File: src/rtl/spi_flash_wb_reader_pkg.sv
// Shared types and constants for the SPI-flash Wishbone reader.
package spi_flash_pkg;

  // Default register map of the downstream WB-to-SPI master
  localparam logic [7:0] DEF_READ_CMD    = 8'h03;
  localparam logic [7:0] DEF_CONFIG_ADDR = 8'h01;
  localparam logic [7:0] DEF_DATA_ADDR   = 8'h02;
  localparam logic [7:0] DEF_INJECT_ADDR = 8'h03;

  // Config register values: bit0 = CS level, bit1 = discard RX
  localparam logic [7:0] CFG_CS_LOW  = 8'h00;
  localparam logic [7:0] CFG_CS_HIGH = 8'h01;

  typedef enum logic [2:0] {
    IDLE, CS_LOW, CMD, DRAIN, INJECT, READ, CS_HIGH
  } state_t;

  typedef enum logic [1:0] {
    PH_IDLE, PH_ISSUE, PH_ACK
  } wb_phase_t;

  // Command/address byte sent at position idx of the 4-byte READ header
  function automatic logic [7:0] cmd_byte(input logic [1:0] idx,
                                          input logic [7:0] cmd,
                                          input logic [23:0] addr);
    logic [7:0] b;
    case (idx)
      2'd0:    b = cmd;
      2'd1:    b = addr[23:16];
      2'd2:    b = addr[15:8];
      default: b = addr[7:0];
    endcase
    return b;
  endfunction

endpackage

File: src/rtl/spi_flash_wb_reader_if.sv
// Pipelined Wishbone bus between the reader and the WB-to-SPI master.
interface spi_flash_wb_reader_if;
  logic [7:0] addr;
  logic [7:0] dat_m2s;
  logic [7:0] dat_s2m;
  logic       we;
  logic       sel;
  logic       stb;
  logic       cyc;
  logic       ack;
  logic       stall;

  modport master (
    output addr, dat_m2s, we, sel, stb, cyc,
    input  dat_s2m, ack, stall
  );

  modport slave (
    input  addr, dat_m2s, we, sel, stb, cyc,
    output dat_s2m, ack, stall
  );
endinterface

File: src/rtl/spi_flash_wb_reader_wb_single_master.sv
// Single-outstanding pipelined Wishbone op engine: ISSUE then ACK phase.
// done/rdata are combinational on ack so the caller can advance on the
// same edge the engine returns to idle.
module wb_single_master
  import spi_flash_pkg::*;
(
  input  logic       clk,
  input  logic       areset,
  input  logic       op_valid,
  input  logic [7:0] op_addr,
  input  logic [7:0] op_dat,
  input  logic       op_we,
  output logic       op_idle,
  output logic       done,
  output logic [7:0] rdata,
  output logic [7:0] wb_addr,
  output logic [7:0] wb_dat_m2s,
  output logic       wb_we,
  output logic       wb_stb,
  input  logic [7:0] wb_dat_s2m,
  input  logic       wb_ack,
  input  logic       wb_stall
);

  wb_phase_t phase;

  assign op_idle = (phase == PH_IDLE);
  assign done    = (phase == PH_ACK) && wb_ack;
  assign rdata   = wb_dat_s2m;

  // Latch an op, hold stb until the slave stops stalling, then wait for ack
  always_ff @(posedge clk or posedge areset) begin
    if (areset) begin
      phase      <= PH_IDLE;
      wb_stb     <= 1'b0;
      wb_addr    <= 8'h00;
      wb_dat_m2s <= 8'h00;
      wb_we      <= 1'b0;
    end else begin
      case (phase)
        PH_IDLE: begin
          if (op_valid) begin
            wb_addr    <= op_addr;
            wb_dat_m2s <= op_dat;
            wb_we      <= op_we;
            wb_stb     <= 1'b1;
            phase      <= PH_ISSUE;
          end
        end
        PH_ISSUE: begin
          if (!wb_stall) begin
            wb_stb <= 1'b0;
            phase  <= PH_ACK;
          end
        end
        PH_ACK: begin
          if (wb_ack) phase <= PH_IDLE;
        end
        default: phase <= PH_IDLE;
      endcase
    end
  end

endmodule

File: src/rtl/spi_flash_wb_reader.sv
// SPI-flash READ (0x03) sequencer driving a WB-to-SPI master; returns the
// flash bytes as an AXI-Stream with tlast on the final byte.
module spi_flash_wb_reader
  import spi_flash_pkg::*;
#(
  parameter logic [7:0] READ_CMD    = DEF_READ_CMD,
  parameter logic [7:0] CONFIG_ADDR = DEF_CONFIG_ADDR,
  parameter logic [7:0] DATA_ADDR   = DEF_DATA_ADDR,
  parameter logic [7:0] INJECT_ADDR = DEF_INJECT_ADDR
) (
  input  logic                          clk,
  input  logic                          areset,
  input  logic                          s_axis_req_tvalid,
  output logic                          s_axis_req_tready,
  input  logic [31:0]                   s_axis_req_tdata,
  output logic                          m_axis_tvalid,
  input  logic                          m_axis_tready,
  output logic [7:0]                    m_axis_tdata,
  output logic                          m_axis_tlast,
  spi_flash_wb_reader_if.master         m_wb,
  output logic                          busy
);

  state_t      state;
  logic [1:0]  idx;
  logic [7:0]  rem;
  logic        cyc_q;
  logic [23:0] faddr;
  logic [7:0]  flen;

  logic        op_valid;
  logic [7:0]  op_addr;
  logic [7:0]  op_dat;
  logic        op_we;
  logic        op_idle;
  logic        done;
  logic [7:0]  rdata;

  assign s_axis_req_tready = (state == IDLE);
  assign busy              = (state != IDLE);
  assign m_wb.sel          = 1'b1;
  assign m_wb.cyc          = cyc_q;

  wb_single_master u_wb (
    .clk        (clk),
    .areset     (areset),
    .op_valid   (op_valid),
    .op_addr    (op_addr),
    .op_dat     (op_dat),
    .op_we      (op_we),
    .op_idle    (op_idle),
    .done       (done),
    .rdata      (rdata),
    .wb_addr    (m_wb.addr),
    .wb_dat_m2s (m_wb.dat_m2s),
    .wb_we      (m_wb.we),
    .wb_stb     (m_wb.stb),
    .wb_dat_s2m (m_wb.dat_s2m),
    .wb_ack     (m_wb.ack),
    .wb_stall   (m_wb.stall)
  );

  // Pick the WB op for the current sequencer position; reads wait for an empty output register
  always_comb begin
    op_valid = 1'b0;
    op_addr  = DATA_ADDR;
    op_dat   = 8'h00;
    op_we    = 1'b0;
    case (state)
      CS_LOW: begin
        op_valid = op_idle;
        op_addr  = CONFIG_ADDR;
        op_dat   = CFG_CS_LOW;
        op_we    = 1'b1;
      end
      CMD: begin
        op_valid = op_idle;
        op_dat   = cmd_byte(idx, READ_CMD, faddr);
        op_we    = 1'b1;
      end
      DRAIN: op_valid = op_idle;
      INJECT: begin
        op_valid = op_idle;
        op_addr  = INJECT_ADDR;
        op_dat   = flen;
        op_we    = 1'b1;
      end
      READ: op_valid = op_idle && (rem != 8'd0) && !m_axis_tvalid;
      CS_HIGH: begin
        op_valid = op_idle;
        op_addr  = CONFIG_ADDR;
        op_dat   = CFG_CS_HIGH;
        op_we    = 1'b1;
      end
      default: op_valid = 1'b0;
    endcase
  end

  // Request address/length capture on the accept handshake
  always_ff @(posedge clk) begin
    if (state == IDLE && s_axis_req_tvalid) begin
      faddr <= s_axis_req_tdata[23:0];
      flen  <= s_axis_req_tdata[31:24];
    end
  end

  // Transaction sequencer: CS low, header, drain, inject, read, CS high
  always_ff @(posedge clk or posedge areset) begin
    if (areset) begin
      state <= IDLE;
      idx   <= 2'd0;
      rem   <= 8'd0;
      cyc_q <= 1'b0;
    end else begin
      case (state)
        IDLE: begin
          if (s_axis_req_tvalid) begin
            rem <= s_axis_req_tdata[31:24];
            idx <= 2'd0;
            if (s_axis_req_tdata[31:24] != 8'd0) state <= CS_LOW;
          end
        end
        CS_LOW: begin
          if (op_valid) cyc_q <= 1'b1;
          if (done) state <= CMD;
        end
        CMD: begin
          if (done) begin
            idx <= idx + 2'd1;
            if (idx == 2'd3) state <= DRAIN;
          end
        end
        DRAIN: begin
          if (done) begin
            idx <= idx + 2'd1;
            if (idx == 2'd3) state <= INJECT;
          end
        end
        INJECT: begin
          if (done) state <= READ;
        end
        READ: begin
          if (done) rem <= rem - 8'd1;
          else if (rem == 8'd0 && !m_axis_tvalid) state <= CS_HIGH;
        end
        CS_HIGH: begin
          if (done) begin
            cyc_q <= 1'b0;
            state <= IDLE;
          end
        end
        default: state <= IDLE;
      endcase
    end
  end

  // Output byte register: loads on a READ ack, clears when the consumer takes it
  always_ff @(posedge clk or posedge areset) begin
    if (areset) begin
      m_axis_tvalid <= 1'b0;
      m_axis_tdata  <= 8'h00;
      m_axis_tlast  <= 1'b0;
    end else if (state == READ && done) begin
      m_axis_tvalid <= 1'b1;
      m_axis_tdata  <= rdata;
      m_axis_tlast  <= (rem == 8'd1);
    end else if (m_axis_tvalid && m_axis_tready) begin
      m_axis_tvalid <= 1'b0;
    end
  end

endmodule
File: src/flat_wrapper.sv
// flat-port wrapper written by rule: the top's interface ports become plain ports
module spi_flash_wb_reader_flat import spi_flash_pkg::*;
#(
  parameter logic [7:0] READ_CMD    = DEF_READ_CMD,
  parameter logic [7:0] CONFIG_ADDR = DEF_CONFIG_ADDR,
  parameter logic [7:0] DATA_ADDR   = DEF_DATA_ADDR,
  parameter logic [7:0] INJECT_ADDR = DEF_INJECT_ADDR
)
  (clk, areset, s_axis_req_tvalid, s_axis_req_tready, s_axis_req_tdata, m_axis_tvalid, m_axis_tready, m_axis_tdata, m_axis_tlast, busy, m_wb_addr, m_wb_dat_m2s, m_wb_we, m_wb_sel, m_wb_stb, m_wb_cyc, m_wb_dat_s2m, m_wb_ack, m_wb_stall);
  spi_flash_wb_reader_if m_wb_i ();
  input  logic clk;
  input  logic areset;
  input  logic s_axis_req_tvalid;
  output logic s_axis_req_tready;
  input  logic [31:0] s_axis_req_tdata;
  output logic m_axis_tvalid;
  input  logic m_axis_tready;
  output logic [7:0] m_axis_tdata;
  output logic m_axis_tlast;
  output logic busy;
  output wire logic [$bits(m_wb_i.addr)-1:0] m_wb_addr;
  output wire logic [$bits(m_wb_i.dat_m2s)-1:0] m_wb_dat_m2s;
  output wire logic [$bits(m_wb_i.we)-1:0] m_wb_we;
  output wire logic [$bits(m_wb_i.sel)-1:0] m_wb_sel;
  output wire logic [$bits(m_wb_i.stb)-1:0] m_wb_stb;
  output wire logic [$bits(m_wb_i.cyc)-1:0] m_wb_cyc;
  input wire logic [$bits(m_wb_i.dat_s2m)-1:0] m_wb_dat_s2m;
  input wire logic [$bits(m_wb_i.ack)-1:0] m_wb_ack;
  input wire logic [$bits(m_wb_i.stall)-1:0] m_wb_stall;
  assign m_wb_addr = m_wb_i.addr;
  assign m_wb_dat_m2s = m_wb_i.dat_m2s;
  assign m_wb_we = m_wb_i.we;
  assign m_wb_sel = m_wb_i.sel;
  assign m_wb_stb = m_wb_i.stb;
  assign m_wb_cyc = m_wb_i.cyc;
  assign m_wb_i.dat_s2m = m_wb_dat_s2m;
  assign m_wb_i.ack = m_wb_ack;
  assign m_wb_i.stall = m_wb_stall;
  spi_flash_wb_reader #(.READ_CMD(READ_CMD), .CONFIG_ADDR(CONFIG_ADDR), .DATA_ADDR(DATA_ADDR), .INJECT_ADDR(INJECT_ADDR)) u_core (.clk(clk), .areset(areset), .s_axis_req_tvalid(s_axis_req_tvalid), .s_axis_req_tready(s_axis_req_tready), .s_axis_req_tdata(s_axis_req_tdata), .m_axis_tvalid(m_axis_tvalid), .m_axis_tready(m_axis_tready), .m_axis_tdata(m_axis_tdata), .m_axis_tlast(m_axis_tlast), .m_wb(m_wb_i), .busy(busy));
endmodule
File: config.mk
export PLATFORM = asap7
export DESIGN_NAME = spi_flash_wb_reader_flat
export DESIGN_NICKNAME = d
export VERILOG_FILES = /design/src/rtl/spi_flash_wb_reader_pkg.sv /design/src/rtl/spi_flash_wb_reader_if.sv /design/src/rtl/spi_flash_wb_reader_wb_single_master.sv /design/src/rtl/spi_flash_wb_reader.sv /design/src/flat_wrapper.sv
export SDC_FILE = /design/constraint.sdc
export NUM_CORES = 1
export LEC_CHECK = 0
export BUFFER_PORTS_ARGS = -buffer_cell BUFx4_ASAP7_75t_R
export CORE_ASPECT_RATIO = 0.8
export CORE_MARGIN = 1
export CORE_UTILIZATION = 35
export CORNER = WC
export DETAILED_ROUTE_END_ITERATION = 16
export PLACE_DENSITY = 0.58
export SYNTH_ARGS = -nofsm -noshare
export SYNTH_HDL_FRONTEND = slang
export SYNTH_HIERARCHICAL = 1
export SYNTH_MINIMUM_KEEP_SIZE = 0
export SYNTH_SLANG_ARGS = --single-unit
File: constraint.sdc
# times in ps, capacitances in fF
create_clock -name clk -period 610 [get_ports clk]
set_clock_uncertainty 5 [all_clocks]
set_input_delay 91.5 -clock clk [delete_from_list [all_inputs] [get_ports clk]]
set_output_delay 91.5 -clock clk [all_outputs]
set_load 0.5 [all_outputs]
==> flow_summary.yaml, run 1 <==
timing:
  relSlewSlack_pct: 20.1
  tightest_slew_ps: 256
  setup_viol: 0
  timing.final.crit_share_pct: 84.1
  fin_setup_tns_ps: 0
  fin_crit_ps: 513
  maxSlewViolCount: 0
  timing.final.ws_setup_ps: 96.9
  hold_viol_final: 0
  rsz0062_at_grt: "no"
  fmax_ghz: 1.95
die:
  fp.dieW_um: 16.1
  die-height_um: 13.3
  rows: 41
  start_util_pct: 35.9
  coreArea_um2: 156
  die-area_um2: 215
  io_pins: 78
worst_hold_path:
  holdPathEnd: "u_core/u_wb/phase[1]$_DFFE_PP0P_"
  worstHoldStart: "m_wb_ack"
  hold_class: "in -> reg"
  min_path_cells: 3
setup_path:
  crit_required_ps: 669
  crit_fanout: 34
  cp_num_buf_inv: 0
  r2r-end: "u_core/u_wb/wb_addr[3]$_DFFE_PP0P_"
  worstSetupPathType: "reg -> reg"
  worst_path_largest_cell_delay_ps: 121
  cp_top_family: "simple AND/OR/NAND/NOR gates"
  r2r_slack_ps: 97
  crit_path_cell_trace: "AND4x1, AO21x1, OAI21x1, NAND3x2, OA21x2"
  reg2reg_depth: 5
  crit_arrival_ps: 572
  r2r_start: "u_core/rem[1]$_DFFE_PP0P_"
  endpoint_kind: "register"
  crit_path_start_kind: "register"
  cp_slowest_cell: "NAND3x2"
layout:
  final_net_count: 572
  drive_gt1_share_pct: 31.6
  syn2layout_area_growth_pct: 21.5
  fillers: 782
  diodes: 0
logic_synthesis:
  synth.cell_area_um2: 56.0
  synth_warnings: 34
  synth.avg_cell_area_um2: 0.135
  ys_ff_latch: 76
  ys.flop_type: "DFFASRHQNx1"
  synth_area_leaders: "DFFASRHQNx1 30%, DFFHQNx1 17%, AO21x1 10%"
  synth_cell_type_count: 35
  ys_seq_area_share_pct: 46.5
  postSynthCellCount: 415
  synth_top_area_cell: "DFFASRHQNx1"
  async_reset_ff_share_pct: 57.9
  yosysTopAreaCellShare_pct: 29.8
grt:
  grt_max_degree: 40
  grt_pass1_vias: 3598
  grt_use_m2_pct: 15.1
  busiest_layer: "M2"
  grt_pass1_wl_um: 1720
  m3_usage_pct: 10.3
  gr-total-overflow: 0
  grt_usage_pct: 6.21
  grtUsagem4_pct: 2.82
drt:
  drc: 0
  drt-initial-drc-count: 106
  wl_per_cell_um: 1.73
  vias: 3817
  wl_um: 1060
  firstDrtPassIters: 3
  viasPerCell: 6.23
  antenna_left: 0
cts:
  root_buffer: "BUFx4"
  cts_htree_levels: 3
  cts_buffers: 9
  cts_tree: "built"
  clock_latency_ps: 94
  clock_sinks: 76
  max-clock-path-buffers: 2
  cts.clk_slew.worst_paths_ps: 37
  postCtsSetupBuffers: 0
place:
  gp_congestion: 0.524
  dpl.hpwl_um: 812
  place_ws_ps: 104
  portBuffers: 76
power:
  p_sw_mw: 0.216
  p_leak_nw: 708
  vdd_drop_max_mv: 2.80
  power_frac_comb_pct: 47.0
  p_int_mw: 0.407
  seq_power_share_pct: 40.1
  switching_share_pct: 34.6
  total_power_mw: 0.623
  p_per_area_nw_per_um2: 9160
  clockPowerShare_pct: 12.9
outcome:
  status: "finished, final reports clean"
run:
  maxCapViolCount: 0
-- logic make-up after synthesis --
| kind of cell | count (synthesis) | synth area share, % |
|---|---|---|
| flops | 76 | 46.5 |
| buf+inv | 83 | 8.91 |
| xor+xnor | 1 | 0.287 |
| compound gates | 140 | 25.9 |
| other cells | 3 | 0.234 |
| simple gates | 112 | 18.2 |
-- worst max path at each step --
stage	slack (ps)	depth (start not counted)	from	endpoint
floorplan	139	8	u_core/state[2]$_DFFE_PP0P_	u_core/u_wb/wb_addr[3]$_DFFE_PP0P_
global placement	112	5	u_core/rem[1]$_DFFE_PP0P_	u_core/u_wb/wb_dat_m2s[2]$_DFFE_PP0P_
detailed placement	104	5	u_core/rem[1]$_DFFE_PP0P_	u_core/u_wb/wb_addr[4]$_DFFE_PP0P_
CTS	98	5	u_core/rem[1]$_DFFE_PP0P_	u_core/u_wb/wb_addr[4]$_DFFE_PP0P_
global route	76	5	u_core/rem[1]$_DFFE_PP0P_	u_core/u_wb/wb_dat_m2s[3]$_DFFE_PP0P_
finish	97	5	u_core/rem[1]$_DFFE_PP0P_	u_core/u_wb/wb_addr[3]$_DFFE_PP0P_
-- placed cells by master (no fill, tap or decap) --
master,instances
AND2x2,20
AND2x4,1
AND3x1,8
AND3x2,1
AND4x1,5
AO21x1,67
AO21x2,2
AO221x1,2
AO22x1,1
AO32x1,1
AOI21x1,9
AOI22x1,5
BUFx2,7
BUFx24,1
BUFx3,1
BUFx4,85
BUFx4f,1
BUFx5,1
DFFASRHQNx1,44
DFFHQNx1,32
INVx1,50
INVx3,4
INVx5,1
NAND2x1,28
NAND3x2,1
NOR2x1,38
OA211x2,2
OA21x2,31
OA22x2,6
OA33x2,1
OAI21x1,7
OAI22x1,6
OR2x2,1
OR3x1,7
OR4x1,1
OR5x1,1
TIEHIx1,45
TIELOx1,6
XNOR2x2,1
-- layout make-up --
class	instances	area [µm²]	area share, %
sequential	76	26.0	38.3
multi-input combinational	253	24.8	36.5
timing repair buffer	85	8.47	12.5
tap	82	2.39	3.52
tie	51	2.23	3.28
inverter	50	2.19	3.22
clock buffer	11	1.47	2.17
clock inverter	5	0.394	0.579
-- stage by stage --
| stage | hold WS, ps | cell area [µm²] | utilization (%) | instances |
|---|---|---|---|---|
| floorplan | 79.0 | 58.1 | - | 463 |
| global placement | 89.9 | 66.1 | 42.3 | 596 |
| detailed placement | 89.6 | 66.1 | 42.3 | 596 |
| CTS | 2.88 | 67.9 | 43.5 | 612 |
| global route | 22.2 | 68.0 | 43.6 | 613 |
| finish | 30.1 | 68.0 | 43.6 | 613 |
-- sequential cells by signal, summed over array words and instances, names as in the netlist --
name and cells:
u_core/flen 8, u_core/u_wb/wb_stb 1, u_core/u_wb/wb_dat_m2s 8, u_core/idx 2, u_core/state 3, u_core/u_wb/wb_we 1
u_core/rem 8, u_core/faddr 24, u_core/m_axis_tlast 1, u_core/m_axis_tvalid 1, u_core/u_wb/phase 2, u_core/u_wb/wb_addr 8
u_core/m_axis_tdata 8, u_core/m_wb.cyc 1
-- worst reg2reg max path: cells and delay by family, from the launching register on --
| kind | cells | stage delay (ps) |
|---|---|---|
| and+or+nand+nor | 2 | 205 |
| AOI/OAI and AO/OA | 3 | 156 |
| DFF | 1 | 117 |
-- cell usage after synthesis, types with 2 or more instances --
cell type and number:
NOR2x1 38, BUFx6f 4, AO21x2 2, AND4x1 5, DFFHQNx1 32, INVx1 50, AND3x1 8, BUFx2 24
TIEHIx1 2, OA22x2 6, DFFASRHQNx1 44, OA211x2 2, OAI21x1 7, AOI22x1 5, AO221x1 2, OA21x2 31
OR3x1 7, AOI21x1 9, AO21x1 67, AND2x2 20, OAI22x1 6, BUFx3 4, NAND2x1 28
-- routing by layer --
metal,wire length [µm],up-vias
M7,0,-
M6,0,0
M5,56,0
M4,96,55
M3,443,198
M2,466,2031
M1,-,1533
-- power by group through the flow --
stage                     logic (mW)  registers (mW)  clock network, mW
after floorplan                0.252           0.243                  0
after global placement         0.292           0.253                  0
after detailed placement       0.294           0.253                  0
after CTS                      0.295           0.250             0.0822
after global routing           0.311           0.254             0.0865
final                          0.293           0.250             0.0805
-- what timing repair did --
action | in CTS | in global routing
endpoints found under the hold margin | 0 | 1
hold buffers | 0 | 1
resized for setup | 0 | 0
(Power assumes the default switching activity.)
==> run 2, diff against run 1 <==
==> constraint.sdc (replaced) <==
# times in ps, capacitances in fF
create_clock -name clk -period 530 [get_ports clk]
set_clock_uncertainty 5 [all_clocks]
set_input_delay 79.5 -clock clk [delete_from_list [all_inputs] [get_ports clk]]
set_output_delay 79.5 -clock clk [all_outputs]
set_load 0.5 [all_outputs]
==> flow_summary.yaml, run 2 (same netlist as run 1, synthesis figures left out) <==
timing:
  timing.final.ws_setup_ps: 46.2
  relSlewSlack_pct: 20.0
  timing.final.crit_share_pct: 91.3
  fin_crit_ps: 484
  setup_viol: 0
  rsz0062_at_grt: "no"
  fin_setup_tns_ps: 0
  hold_viol_final: 0
  tightest_slew_ps: 256
  fmax_ghz: 2.07
  maxSlewViolCount: 0
cts:
  cts.clk_slew.worst_paths_ps: 37
  cts_tree: "built"
  cts_htree_levels: 3
  cts_buffers: 9
  cts-hold-fix-buffers: 1
  max-clock-path-buffers: 2
  root_buffer: "BUFx4"
  ctsResizeCount: 0
  clock_sinks: 76
  clock_latency_ps: 93
  postCtsSetupBuffers: 0
place:
  dpl.hpwl_um: 809
  portBuffers: 76
  place_ws_ps: 51.5
  gp_congestion: 0.520
  placed_cells: 600
layout:
  multi_input_area_um2: 24.8
  largest_reg_flops: 24
  top_register: "u_core/faddr"
  final_net_count: 576
  fillers: 787
  layout_common_cells: "85 x BUFx4, 67 x AO21x1, 50 x INVx1, 45 x TIEHIx1, 44 x DFFASRHQNx1"
  diodes: 0
  drive_gt1_share_pct: 32.1
  regArea_um2: 26.0
  syn2layout_area_growth_pct: 21.3
  final_cells: 617
  final_common_cell: "BUFx4"
power:
  p_per_area_nw_per_um2: 10400
  vdd_drop_max_mv: 2.85
  p_leak_nw: 704
die:
  start_util_pct: 35.9
  rows: 41
  fp.dieW_um: 16.1
  io_pins: 78
  die-area_um2: 215
  die-height_um: 13.3
  coreArea_um2: 156
setup_path:
  r2r_slack_ps: 46
  endpoint_kind: "register"
  crit_required_ps: 588
  r2r_start: "u_core/state[0]$_DFFE_PP0P_"
  crit_path_start_kind: "register"
  crit_fanout: 34
  reg2reg_depth: 7
  crit_arrival_ps: 542
  r2r-end: "u_core/u_wb/wb_dat_m2s[5]$_DFFE_PP0P_"
  worstSetupPathType: "reg -> reg"
worst_hold_path:
  hold_class: "in -> reg"
  worstHoldStart: "m_wb_ack"
  holdPathEnd: "u_core/u_wb/phase[1]$_DFFE_PP0P_"
  min_path_cells: 3
drt:
  drc: 0
  drt-initial-drc-count: 101
  firstDrtPassIters: 3
  wl_per_cell_um: 1.71
  antenna_left: 0
  wl_um: 1060
  vias: 3824
  viasPerCell: 6.20
outcome:
  status: "finished, final reports clean"
grt:
  grt_max_degree: 35
  grt_pass1_wl_um: 1710
  grt_usage_pct: 6.19
  gr-total-overflow: 0
  grt_pass1_vias: 3560
run:
  maxCapViolCount: 0
run 2: changes by cell type in the layout (fill, tap and decap cells not counted), sizes merged:
| cell | previous run | this run |
|---|---|---|
| BUF | 96 | 100 |
run 2: layer usage:
| layer | vias to the layer above | GRT usage, % | routed length [µm] |
|---|---|---|---|
| M7 | - | 0 | 0 |
| M2 | 2044 | 14.9 | 452 |
| M6 | 0 | 0 | 0 |
| M3 | 184 | 10.4 | 450 |
| M5 | 0 | 2.79 | 52 |
| M4 | 55 | 2.67 | 102 |
| M1 | 1541 | - | - |
run 2: report_power, final:
group	internal, mW	total, mW	switching (mW)
registers	0.234	0.287	0.0531
clock network	0.0311	0.0772	0.0461
logic	0.191	0.340	0.148
total	0.456	0.704	0.247
run 2: how the worst max path moves through the flow:
stage / start / endpoint / slack, ps / cells after the start
after detailed placement: u_core/state[0]$_DFFE_PP0P_ / u_core/u_wb/wb_dat_m2s[3]$_DFFE_PP0P_ / 52 / 7
after floorplan: u_core/state[2]$_DFFE_PP0P_ / u_core/u_wb/wb_addr[3]$_DFFE_PP0P_ / 59 / 8
after CTS: u_core/state[0]$_DFFE_PP0P_ / u_core/u_wb/wb_dat_m2s[5]$_DFFE_PP0P_ / 45 / 7
after global placement: u_core/state[0]$_DFFE_PP0P_ / u_core/u_wb/wb_dat_m2s[2]$_DFFE_PP0P_ / 60 / 7
final: u_core/state[0]$_DFFE_PP0P_ / u_core/u_wb/wb_dat_m2s[5]$_DFFE_PP0P_ / 46 / 7
after global routing: u_core/state[0]$_DFFE_PP0P_ / u_core/u_wb/wb_dat_m2s[3]$_DFFE_PP0P_ / 31 / 7
run 2: layout make-up:
| class | count | share of cell area, % |
|---|---|---|
| clock inverter | 5 | 0.537 |
| tie | 51 | 3.29 |
| sequential | 76 | 38.3 |
| tap | 82 | 3.52 |
| timing repair buffer | 89 | 12.9 |
| inverter | 50 | 3.22 |
| clock buffer | 11 | 1.63 |
| multi-input combinational | 253 | 36.6 |
run 2: worst max-delay path: stages (launching register included):
cell,delay [ps]
DFFASRHQNx1,136
OR3x1,65
AO21x1,44
OAI21x1,44
NAND3x2,21
BUFx5,69
NAND2x1,30
OA21x2,35
run 2: metrics by stage:
| stage | hold slack [ps] | utilization (%) | total power [mW] | instance area [µm²] |
|---|---|---|---|---|
| final | 18.3 | 43.5 | 0.704 | 67.9 |
| after global routing | 9.13 | 43.5 | 0.736 | 67.9 |
| after CTS | 11.6 | 43.5 | 0.709 | 67.9 |
| after detailed placement | 89.2 | 42.5 | 0.633 | 66.4 |
| after global placement | 89.4 | 42.5 | 0.629 | 66.4 |
| after floorplan | 67.0 | - | 0.569 | 58.1 |
